**config.mk**
```make
export PLATFORM = asap7
export DESIGN_NAME = seq_multiplier_signed
export DESIGN_NICKNAME = d
export VERILOG_FILES = /design/src/rtl/seq_multiplier_signed.sv
export SDC_FILE = /design/constraint.sdc
export NUM_CORES = 1
export LEC_CHECK = 0
export BUFFER_PORTS_ARGS = -buffer_cell BUFx3_ASAP7_75t_R
export CORE_MARGIN = 3
export CORE_UTILIZATION = 50
export CORNER = BC
export CTS_BUF_LIST = BUFx8_ASAP7_75t_R
export CTS_CLUSTER_SIZE = 8
export DETAILED_ROUTE_END_ITERATION = 8
export GPL_TIMING_DRIVEN = 0
export PLACE_DENSITY = 0.8
export SYNTH_ARGS = -nofsm -noshare
export SYNTH_HDL_FRONTEND = slang
export SYNTH_SLANG_ARGS = --single-unit
```
**constraint.sdc**
```tcl
# times in ps, capacitances in fF
create_clock -name clk -period 310 [get_ports clk]
set_input_delay 62 -clock clk [delete_from_list [all_inputs] [get_ports clk]]
set_output_delay 62 -clock clk [all_outputs]
set_load 5 [all_outputs]
```
**src/rtl/seq_multiplier_signed.sv**
```systemverilog
// Iterative shift-add multiplier with a per-operation signed/unsigned mode,
// optional early termination and a busy/done handshake.
// Operands are converted to sign + magnitude on acceptance. The magnitudes are
// multiplied by shift-add, one multiplier bit per cycle, and the sign is
// applied once at the end.
module seq_multiplier_signed #(
  parameter int unsigned WIDTH      = 4,
  parameter bit          EARLY_EXIT = 1'b0
) (
  input  logic                 clk,
  input  logic                 reset,
  input  logic                 start,
  input  logic                 signed_mode,
  input  logic [WIDTH-1:0]     A,
  input  logic [WIDTH-1:0]     B,
  output logic [2*WIDTH-1:0]   res,
  output logic                 done,
  output logic                 busy
);

  localparam int unsigned PW = 2 * WIDTH;
  localparam int unsigned CW = $clog2(WIDTH + 1);
  localparam logic [CW-1:0] CNT_LAST = CW'(WIDTH);

  typedef enum logic [1:0] {
    S_IDLE,
    S_RUN,
    S_FINISH
  } state_t;

  state_t           state_q;
  logic [WIDTH-1:0] mag_a_q;
  logic [WIDTH-1:0] mag_b_q;
  logic [PW-1:0]    acc_q;
  logic [CW-1:0]    cnt_q;
  logic             neg_q;
  logic [PW-1:0]    res_q;
  logic             done_q;
  logic             busy_q;

  logic [WIDTH-1:0] mag_a_d;
  logic [WIDTH-1:0] mag_b_ld_d;
  logic             neg_d;
  logic [PW-1:0]    acc_d;
  logic [WIDTH-1:0] mag_b_d;
  logic [CW-1:0]    cnt_d;
  logic             run_last_d;
  logic [PW-1:0]    res_d;

  // Operand conditioning on acceptance and the per-iteration datapath step
  always_comb begin
    mag_a_d    = (signed_mode & A[WIDTH-1]) ? (~A + 1'b1) : A;
    mag_b_ld_d = (signed_mode & B[WIDTH-1]) ? (~B + 1'b1) : B;
    neg_d      = signed_mode & (A[WIDTH-1] ^ B[WIDTH-1]);
    acc_d      = acc_q;
    if (mag_b_q[0]) begin
      acc_d = acc_q + ({{WIDTH{1'b0}}, mag_a_q} << cnt_q);
    end
    mag_b_d    = mag_b_q >> 1;
    cnt_d      = cnt_q + 1'b1;
    run_last_d = (cnt_d == CNT_LAST) || (EARLY_EXIT && (mag_b_d == '0));
    res_d      = neg_q ? (~acc_q + 1'b1) : acc_q;
  end

  // Control FSM and registered outputs. The result and done are written on
  // the FINISH edge, so the done cycle is spent in IDLE with busy still high;
  // that trailing IDLE cycle drops busy and refuses to accept a start.
  always_ff @(posedge clk or posedge reset) begin
    if (reset) begin
      state_q <= S_IDLE;
      mag_a_q <= '0;
      mag_b_q <= '0;
      acc_q   <= '0;
      cnt_q   <= '0;
      neg_q   <= 1'b0;
      res_q   <= '0;
      done_q  <= 1'b0;
      busy_q  <= 1'b0;
    end else begin
      case (state_q)
        S_IDLE: begin
          done_q <= 1'b0;
          if (busy_q) begin
            busy_q <= 1'b0;
          end else if (start) begin
            mag_a_q <= mag_a_d;
            mag_b_q <= mag_b_ld_d;
            neg_q   <= neg_d;
            acc_q   <= '0;
            cnt_q   <= '0;
            busy_q  <= 1'b1;
            state_q <= S_RUN;
          end
        end
        S_RUN: begin
          acc_q   <= acc_d;
          mag_b_q <= mag_b_d;
          cnt_q   <= cnt_d;
          if (run_last_d) begin
            state_q <= S_FINISH;
          end
        end
        S_FINISH: begin
          res_q   <= res_d;
          done_q  <= 1'b1;
          state_q <= S_IDLE;
        end
        default: begin
          state_q <= S_IDLE;
        end
      endcase
    end
  end

  assign res  = res_q;
  assign done = done_q;
  assign busy = busy_q;

endmodule

```
Word level (Yosys, flattened, before mapping)
Cells that the tools add are included.
Widths: inputs -> output; s select.
{"block": "totals", "reg_bits": 32, "word_cells": 57, "inputBits": 12}
{"block": "op_classes", "bitwise": 8, "n_addsub": 5, "n_shift": 1, "eq_ne": 7, "n_reduce_logical": 7, "n_mux": 20}
{"operator": "$mux 8", "count": 4}
{"operator": "$mux 4", "count": 4}
{"operator": "$pmux 8 s2", "count": 1}
{"operator": "$reduce_and 3->1", "count": 3}
{"operator": "$add 4x1->4 const B", "count": 2}
{"operator": "$add 8x1->8 const B", "count": 1}
{"operator": "$add 8x8->8", "count": 1}
{"operator": "$ne 2x2->1 const B", "count": 4}
{"operator": "$not 4->4", "count": 2}
{"operator": "$not 8->8", "count": 1}
{"operator": "$pmux 4 s2", "count": 1}
{"operator": "$shl 4x3->8", "count": 1}
{"operator": "$mux 2", "count": 3}
{"operator": "$mux 3", "count": 2}
{"operator": "$pmux 3 s2", "count": 1}
{"operator": "$pmux 2 s2", "count": 1}
{"operator": "$reduce_and 4->1", "count": 1}
{"operator": "$reduce_bool 2->1", "count": 2}
{"operator": "$add 3x1->3 const B", "count": 1}
{"operator": "$and 1x1->1", "count": 3}
{"operator": "$eq 3x3->1 const B", "count": 1}
{"operator": "$eq 2x1->1 const B", "count": 1}
{"operator": "$eq 2x2->1 const B", "count": 1}
{"operator": "$logic_not 2->1", "count": 1}
{"operator": "4 further kinds", "count": 5}

Depth between registers and ports, before layout
Gate-level depths: netlist of run 1.
{"block": "depth", "ltp_word": 6, "depth_mapped": 10}

Worst setup path before layout of run 1
OpenSTA, ideal clock, no wires.
{"block": "synth_timing", "path_type": "reg2reg", "start": "register cnt_q[0]", "end": "register acc_q[7]", "period_less_slack_ps": 254.5, "path_buffers": 1, "t_arrival_ps": 239.8, "t_required_ps": 295.2, "path_slack_ps": 55.5, "stages_incl_launch_ff": 10, "setup_time_ps": 14.8, "cell_sequence": "DFFASRHQNx1 > BUFx6f > OA211x2 > OA21x2 > FAx1 > MAJx2 > MAJx2 > OA21x2 > OA21x2 > OA31x2"}
{"block": "synth_via", "elab_chain_len": 4}
{"item": "start: declaration", "line_no": "35", "rtl": "logic [CW-1:0] cnt_q;"}
{"item": "start signal: assignment", "line_no": "98", "rtl": "cnt_q <= cnt_d;"}
{"item": "$shl 4x3->8", "line_no": "57", "rtl": "acc_d = acc_q + ({{WIDTH{1'b0}}, mag_a_q} << cnt_q);"}
{"item": "$add 8x8->8", "line_no": "57"}
{"item": "$mux 8", "line_no": "56", "rtl": "if (mag_b_q[0]) begin"}
{"item": "$pmux 8 s2", "line_no": "80", "rtl": "case (state_q)"}
{"item": "end signal: assignment", "line_no": "73", "rtl": "acc_q <= '0;"}
{"item": "end signal: assignment", "line_no": "89", "rtl": "acc_q <= '0;"}
{"item": "end signal: assignment", "line_no": "96", "rtl": "acc_q <= acc_d;"}
{"item": "end: declaration", "line_no": "34", "rtl": "logic [PW-1:0] acc_q;"}
No other way between the ends. The select of a mux whose other input is x is not followed.
A chain may end at the register's enable or synchronous reset.

Worst setup path after layout of run 1
Ends and elaborated chain as after synthesis.

==> results of run 1 <==
==> cell families (layout without fill, tap and decap cells) <==
logic type / Yosys count / count (layout) / synth area share (%)
AND/OR/NAND/NOR: 76 / 76 / 21.2
flip-flops: 32 / 32 / 36.9
AO/OA/AOI/OAI: 74 / 74 / 24.1
buffers and inverters: 40 / 69 / 6.57
adder cells (fa/ha/maj): 6 / 6 / 2.62
XOR/XNOR: 17 / 17 / 8.39
other: 1 / 32 / 0.133
==> final timing paths <==
kind                            startpoint          to  slack, ps  cells after the start
worst max-delay path              cnt_q[0]    acc_q[7]         41                      9
worst min register to register  mag_b_q[1]  mag_b_q[1]         38                      1
max in group asynchronous            reset  mag_a_q[2]        207                      2
worst min-delay path            mag_b_q[1]  mag_b_q[1]         38                      1
min in group asynchronous            reset      res[0]         73                      2
worst max register to register    cnt_q[0]    acc_q[7]         41                      9
==> final cells by class <==
| class | count | area share (%) |
|---|---|---|
| Buffer | 10 | 2.18 |
| Clock buffer | 5 | 2.25 |
| Clock inverter | 3 | 0.563 |
| Inverter | 30 | 3.38 |
| Multi-Input combinational cell | 173 | 47.7 |
| Sequential cell | 32 | 31.3 |
| Tap cell | 58 | 4.36 |
| Tie cell | 32 | 3.61 |
| Timing Repair Buffer | 21 | 4.73 |
==> per-layer routing <==
metal | track usage (%) | vias up | share of wire, %
M1 | - | 918 | -
M2 | 7.86 | 1284 | 37
M3 | 7.62 | 82 | 50
M4 | 1.88 | 15 | 9.9
M5 | 0.957 | 0 | 2.5
M6 | 0 | 0 | 0
M7 | 0 | - | 0
==> per-stage QoR <==
stage | hold slack [ps] | util (%) | worst slack [ps] | cells
after floorplan | 36.2 | - | 55.5 | 277
after global placement | 37.4 | 59.9 | 46.0 | 356
after detailed placement | 37.7 | 59.9 | 44.7 | 356
after CTS | 38.0 | 61.6 | 42.7 | 364
after global routing | 39.6 | 61.6 | 33.7 | 364
final | 37.5 | 61.6 | 40.6 | 364
==> Yosys cell counts, types with 3 or more instances <==
library cell / instances
AND2x2: 14
AND3x1: 14
AO21x1: 23
BUFx2: 6
BUFx3: 3
DFFASRHQNx1: 32
INVx1: 30
MAJx2: 5
NAND2x1: 19
NOR2x1: 9
OA211x2: 8
OA21x2: 20
OAI21x1: 13
OR3x1: 11
XNOR2x2: 9
XOR2x2: 6
==> power by group through the flow <==
stage	Combinational (mW)	Sequential, mW	Clock (mW)
global route	0.932	0.321	0.145
global placement	0.882	0.318	0
floorplan	0.794	0.310	0
finish	0.891	0.315	0.140
detailed placement	0.893	0.319	0
CTS	0.895	0.316	0.140
==> state kept, by name, summed over array words and instances (netlist names) <==
| register | cells |
|---|---|
| mag_b_q | 4 |
| cnt_q | 3 |
| busy | 1 |
| neg_q | 1 |
| acc_q | 8 |
| res | 8 |
| mag_a_q | 4 |
| state_q | 2 |
| done | 1 |
==> worst max-delay path, cell delays in order (launching register included) <==
cell and delay [ps]:
DFFASRHQNx1 55, INVx1 30, AND3x1 27, OA21x2 23, FAx1 22, MAJx2 28
MAJx2 19, OA21x2 19, NOR3x1 11, OA31x2 20
==> results.yml, run 1 <==
sta:
  slew_headroom_pct: 38.5
  fin_skew_ps: 1.41
  hold_viol: 0
  rsz0062_at_grt: "no"
  period_share_pct: 86.9
  fmax_mhz: 3710
  tns_ps: 0
  maxSlewViolCount: 0
  worst_pin_slew_ps: 197
  setup_viol: 0
  period_minus_slack_ps: 269
routing:
  num_vias: 2299
  wl_m2_um: 222
  wl_um: 596
  drtIter0Drc: 82
  detail_route.wl_per_cell_um: 1.64
  viasPerCell: 6.32
  postRouteAntennaNets: 0
  wl_m3_um: 298
  dr.pass1.iters: 4
  routed-wl-m4_um: 59
  drc_errors: 0
synthesis:
  synth_top_area_cell: "DFFASRHQNx1"
  seq_area_frac_synth_pct: 36.9
  ys_warn_count: 1
  synth_top_area_share_pct: 36.9
  async_reset_ff_share_pct: 100
  syn_area_um2: 32.8
  synthDistinctLibCells: 34
  ys_ff_latch: 32
  synth.avg_cell_area_um2: 0.133
  syn-instance-count: 246
  ys_top_cells_by_area: "DFFASRHQNx1 (37%), OA21x2 (6.2%), AO21x1 (6.1%)"
  ys.flop_type: "DFFASRHQNx1"
power:
  pwr-share-comb_pct: 66.2
  ir_worst_vdd_v: 0.00836
  power_switching_uw: 576
  powerDensity_nw_per_um2: 34700
  p_sw_share_pct: 42.8
  p_total_mw: 1.35
  p_int_uw: 770
  p_clk_share_pct: 10.4
  power_leakage_nw: 20.8
  pwr-share-seq_pct: 23.4
critical_path:
  cp-start-kind: "register"
  crit_required_ps: 332
  end_kind: "register"
  cp.arrival_ps: 292
  cp_max_fo: 8
  path_class: "reg2reg"
global_routing:
  grt_overflow: 0
  grt_max_degree: 33
  track_usage_pct: 3.78
  grt_pass1_wl_um: 989
  grt_pass1_vias: 2139
die:
  initial_core_util_pct: 52.1
  die_w_um: 14.1
  rows: 29
  die_height_um: 14.1
  die-area_um2: 199
  coreArea_um2: 63.0
  num_io_pins: 22
status:
  outcome: "complete, no violations"
placed_design:
  placed_cell_area_um2: 37.7
  gp_congestion: 0.504
  port_buffers: 21
  hpwl_um: 477
layout:
  diodes: 0
  final_cell_mix: "DFFASRHQNx1 (32), TIEHIx1 (32), INVx1 (30), BUFx3 (24), AO21x1 (23)"
  nets: 318
  drive_above_1_share_pct: 34.6
  final-seq-area_um2: 12.1
  final_cell_area_um2: 38.8
  multiInputGateArea_um2: 18.5
  area_growth_pct: 18.2
  nFillCells: 350
flow_run:
  drv_cap: 0
clock_network:
  postCtsHoldBufs: 0
  cts_tree: "built"
  post-cts-setup-buffer-count: 0
  cts_buffer_depth: 2
  clk_pin_slew_ps: 11
  htree_levels: 2
  cts.sinks: 32
  post_cts_resized: 0
  root_buffer: "BUFx8"
  cts_buffers: 5
  clock_latency_ps: 36
min_path:
  hold_class: "reg2reg"
Note: power is estimated with default switching activity, not from simulation.
==> run 2, diff against run 1 <==
--- a/config.mk
+++ b/config.mk
@@ -14,5 +14,5 @@
 export DETAILED_ROUTE_END_ITERATION = 8
 export GPL_TIMING_DRIVEN = 0
-export PLACE_DENSITY = 0.8
+export PLACE_DENSITY = 0.82
 export SYNTH_ARGS = -nofsm -noshare
 export SYNTH_HDL_FRONTEND = slang
==> constraint.sdc (replaced) <==
# times in ps, capacitances in fF
create_clock -name clk -period 236 [get_ports clk]
set_input_delay 23.6 -clock clk [delete_from_list [all_inputs] [get_ports clk]]
set_output_delay 23.6 -clock clk [all_outputs]
set_load 5 [all_outputs]
==> run 2 against run 1 <==
  * The run now ends with setup timing unresolved
  * Worst setup slack got worse by 59 ps
  * Fmax increased by 5.8%
  * Clock power increased by 26%
  * Clock-buffer cell count unchanged
  * Via count increased by 3.3%
  * Final cell count increased by 2.7%
  * Critical path depth unchanged
  * Wire length increased by 1.5%
  * Hold slack got worse by 34 ps
  * First-iteration DRC count decreased by 52%
  * Sequential power increased by 31%
  * Register-to-register slack got worse by 59 ps
  * Highest routed layer unchanged
==> results.yml, run 2 (same netlist as run 1, synthesis figures left out) <==
min_path:
  worstHoldEndpoint: "mag_b_q[3]"
  hold_class: "in2reg"
  min_path_cells: 2
  hold_start: "B[3]"
sta:
  fin_ws_ps: -18.7
  slew_headroom_pct: 39.0
  period_share_pct: 108
  worst_pin_slew_ps: 195
  period_minus_slack_ps: 255
  fmax_mhz: 3930
  setup_viol: 4
  whs_ps: 3.20
  hold_viol: 0
  fin_skew_ps: 1.87
  maxSlewViolCount: 0
  rsz0062_at_grt: "yes"
layout:
  final_cell_mix: "BUFx3 (33), DFFASRHQNx1 (32), TIEHIx1 (32), INVx1 (30), AO21x1 (23)"
  final_cell_area_um2: 39.7
  multiInputGateArea_um2: 18.5
  nFillCells: 344
  layout_commonest_cell: "BUFx3"
  nets: 328
  area_growth_pct: 20.9
  diodes: 0
  final-seq-area_um2: 12.1
  drive_above_1_share_pct: 37.0
  final_util_pct: 63.0
critical_path:
  r2r-start: "cnt_q[0]"
  path_class: "reg2reg"
  worst-r2r-cell-count: 9
  cp_max_fo: 7
  cp-start-kind: "register"
  end_kind: "register"
  cpMostUsedCell: "OA21x2"
  critical-path-slowest-cell: "DFFASRHQNx1"
  crit_required_ps: 258
  rrSetupSlack_ps: -19
  crit_chain: "BUFx6f, OA211x2, OA21x2, FAx1, MAJx2, MAJx2, OA21x2, OA21x2, OA31x2"
  cp.arrival_ps: 277
  cp_slowest_stage_delay_ps: 54
  r2r-end: "acc_q[7]"
power:
  ir_worst_vdd_v: 0.00893
  p_total_mw: 1.82
  powerDensity_nw_per_um2: 45900
  power_leakage_nw: 21.6
die:
  die_w_um: 14.1
  coreArea_um2: 63.0
  die_height_um: 14.1
  die-area_um2: 199
  num_io_pins: 22
  rows: 29
  initial_core_util_pct: 52.1
status:
  violations: "setup timing"
  outcome: "complete, but fails checks"
placed_design:
  gp_congestion: 0.510
  pre_cts_ws_ps: -23.2
  placed_cell_area_um2: 37.7
  port_buffers: 21
  hpwl_um: 469
routing:
  wl_m2_um: 220
  viasPerCell: 6.35
  wl_m3_um: 304
  drc_errors: 0
  dr.pass1.iters: 4
  postRouteAntennaNets: 0
  drtIter0Drc: 39
  detail_route.wl_per_cell_um: 1.62
  num_vias: 2374
  routed-wl-m4_um: 67
  wl_um: 605
clock_network:
  clock_latency_ps: 36
  postCtsHoldBufs: 0
  cts_buffers: 5
  root_buffer: "BUFx8"
  cts_buffer_depth: 2
  cts.sinks: 32
  htree_levels: 2
  clk_pin_slew_ps: 12
  cts_tree: "built"
flow_run:
  drv_cap: 0
global_routing:
  track_usage_pct: 3.80
  grt_overflow: 0
  grt_pass1_vias: 2268
  grt_max_degree: 33
  grt_pass1_wl_um: 1010
-- run 2: final cells by class --
| cell class | instances | area share (%) |
|---|---|---|
| inverter | 30 | 3.34 |
| buffer | 10 | 2.20 |
| tap | 58 | 4.26 |
| timing repair buffer | 31 | 6.83 |
| clock buffer | 5 | 2.20 |
| multi-input combinational | 173 | 46.6 |
| sequential | 32 | 30.6 |
| clock inverter | 3 | 0.441 |
| tie | 32 | 3.53 |
-- run 2: how the worst max path moves through the flow --
stage	start	slack [ps]	to	cells after the start
3_5_place_dp	cnt_q[0]	-23	acc_q[6]	9
4_1_cts	cnt_q[0]	-16	acc_q[7]	9
6_report	cnt_q[0]	-19	acc_q[7]	9
5_1_grt	cnt_q[0]	-24	acc_q[7]	9
3_3_place_gp	cnt_q[0]	-23	acc_q[6]	9
2_1_floorplan	cnt_q[1]	-10	acc_q[7]	9
-- run 2: metrics by stage --
step / instances / TNS (ps)
after floorplan: 277 / -20.1
after global placement: 356 / -57.9
after detailed placement: 356 / -57.6
after CTS: 370 / -39.9
after global routing: 374 / -66.2
final: 374 / -45.2
-- run 2: critical path: cells and delay by family, from the launching register on --
family / cells / cell delay [ps]
flip-flops: 1 / 54
adder cells (fa/ha/maj): 3 / 62
AO/OA/AOI/OAI: 5 / 101
buffers and inverters: 1 / 22
-- run 2: power by group --
group | leakage [nW] | switching, mW | total, mW | internal (mW)
Clock | 0.859 | 0.0771 | 0.177 | 0.100
Sequential | 3.63 | 0.0786 | 0.414 | 0.335
Combinational | 17.1 | 0.609 | 1.23 | 0.621
-- run 2: per-layer routing --
metal  vias up  part of all wire, %  track usage, %
M1         939                    -               -
M2        1315                   36            7.48
M3         107                   50            8.06
M4          13                   11            1.86
M5           0                  2.1           0.917
M6           0                    0               0
M7           -                    0               0
-- run 2: what timing repair did --
action,CTS,global route
endpoints found under the setup margin,4,5
endpoints found under the hold margin,0,0
setup buffers,6,6
gates resized for setup,3,0
pin swaps,4,3
==> run 3, diff against run 2 <==
Settings changed: SKIP_CTS_REPAIR_TIMING set to 1.
==> run 3 against run 2 <==
  * The flow still finishes with violations (setup timing)
  * Fmax decreased by 0.53%
  * Register-to-register slack barely moved
  * Clock-buffer cell count stayed put
  * Die area is the same
  * Clock skew down 0.31 ps
  * Non-clock buffer count up 1
  * Sequential share of layout area decreased by 0.17 points
  * First-iteration DRC count grew 41%
  * Utilization up 0.35 points
  * Largest power group unchanged
  * Highest routed layer unchanged
==> results.yml, run 3 (same netlist as run 1, synthesis figures left out) <==
routing:
  dr.pass1.iters: 3
  drc_errors: 0
  postRouteAntennaNets: 0
  viasPerCell: 6.31
  wl_um: 622
  num_vias: 2367
  detail_route.wl_per_cell_um: 1.66
  routed-wl-m4_um: 71
  wl_m2_um: 217
  wl_m3_um: 320
  drtIter0Drc: 55
clock_network:
  clk_pin_slew_ps: 11
  root_buffer: "BUFx8"
  cts_buffer_depth: 2
  cts_buffers: 5
  cts.sinks: 32
  htree_levels: 2
  cts_tree: "built"
  clock_latency_ps: 36
min_path:
  hold_class: "in2reg"
power:
  powerDensity_nw_per_um2: 46200
  p_clk_share_pct: 9.6
  p_int_mw: 1.06
  ir_worst_vdd_v: 0.00927
  p_sw_share_pct: 42.3
  power_leakage_nw: 21.7
  pwr-share-comb_pct: 67.9
  pwr-share-seq_pct: 22.5
  power_switching_uw: 781
status:
  violations: "setup timing"
  outcome: "complete, but fails checks"
sta:
  slew_headroom_pct: 39.0
  rsz0062_at_grt: "yes"
  worst_pin_slew_ps: 195
  fin_ws_ps: -20.1
  setup_viol: 5
  tns_ps: -48.1
  period_share_pct: 109
  hold_viol: 0
  period_minus_slack_ps: 256
  fin_skew_ps: 1.57
  maxSlewViolCount: 0
  fmax_mhz: 3910
global_routing:
  m4_usage_pct: 1.86
  track_usage_pct: 3.74
  use_m2_pct: 7.41
  use_m3_pct: 7.85
  grt_pass1_vias: 2222
  grt_pass1_wl_um: 991
  top_usage_layer: "M3"
  grt_overflow: 0
  grt_max_degree: 33
placed_design:
  gp_congestion: 0.510
  hpwl_um: 469
  placed_cell_area_um2: 37.7
  port_buffers: 21
  dp.cells: 356
  pre_cts_ws_ps: -23.2
die:
  num_io_pins: 22
  die-area_um2: 199
  coreArea_um2: 63.0
  die_w_um: 14.1
  die_height_um: 14.1
  initial_core_util_pct: 52.1
  rows: 29
layout:
  layout_commonest_cell: "BUFx3"
  nFillCells: 345
  final_cell_mix: "BUFx3 (34), DFFASRHQNx1 (32), TIEHIx1 (32), INVx1 (30), AO21x1 (23)"
  nets: 329
  diodes: 0
  final_cell_area_um2: 39.9
  area_growth_pct: 21.6
  final_util_pct: 63.4
  drive_above_1_share_pct: 38.2
  stdcell_count: 375
critical_path:
  end_kind: "register"
  crit_required_ps: 258
  rrSetupSlack_ps: -20
  path_class: "reg2reg"
  cp_max_fo: 5
  cp.arrival_ps: 278
  cp-start-kind: "register"
flow_run:
  drv_cap: 0
run 3: cell count changes in the layout (fill, tap and decap cells not counted):
cell / delta
NOR2x1: -3
NOR2x2: +3
BUFx2: +1
BUFx3: +1
BUFx4f: -1
run 3: final cells by class:
type                       count  area [um2]  area share [%]
multi-input combinational    173        18.7            46.8
inverter                      30        1.33            3.32
clock inverter                 3       0.175           0.438
timing repair buffer          33        2.87            7.20
tie                           32        1.40            3.51
buffer                         9       0.758            1.90
sequential                    32        12.1            30.4
tap                           58        1.69            4.24
clock buffer                   5       0.875            2.19
run 3: routing by layer:
layer	part of all wire, %	vias up
M3	51	109
M4	11	13
M6	0	0
M5	1.9	0
M1	-	941
M7	0	-
M2	35	1304
run 3: metrics by stage:
stage	power, mW	hold WS, ps
floorplan	1.45	28.2
global placement	1.57	37.5
detailed placement	1.59	37.8
CTS	1.77	2.72
global route	1.91	2.28
finish	1.84	3.53
run 3: worst max-delay path, stage by stage (launching register included):
cell         delay, ps
DFFASRHQNx1         57
BUFx6f              22
OA211x2             27
OA21x2              21
FAx1                22
MAJx2               23
MAJx2               17
OA21x2              17
OA21x2              16
OA31x2              19
run 3: worst paths after layout:
| path | from | end | depth (start not counted) |
|---|---|---|---|
| worst max-delay path | cnt_q[0] | acc_q[7] | 9 |
| min in group asynchronous | reset | res[1] | 2 |
| max in group asynchronous | reset | cnt_q[2] | 2 |
| worst min-delay path | B[3] | mag_b_q[3] | 2 |
| worst min register to register | mag_b_q[1] | mag_b_q[1] | 1 |
| worst max register to register | cnt_q[0] | acc_q[7] | 9 |
run 3: power groups by stage:
stage	sequential, mW	combinational [mW]	clock, mW
after floorplan	0.407	1.04	0
after global placement	0.417	1.16	0
after detailed placement	0.419	1.17	0
after CTS	0.415	1.17	0.179
after global routing	0.422	1.31	0.185
final	0.415	1.25	0.176
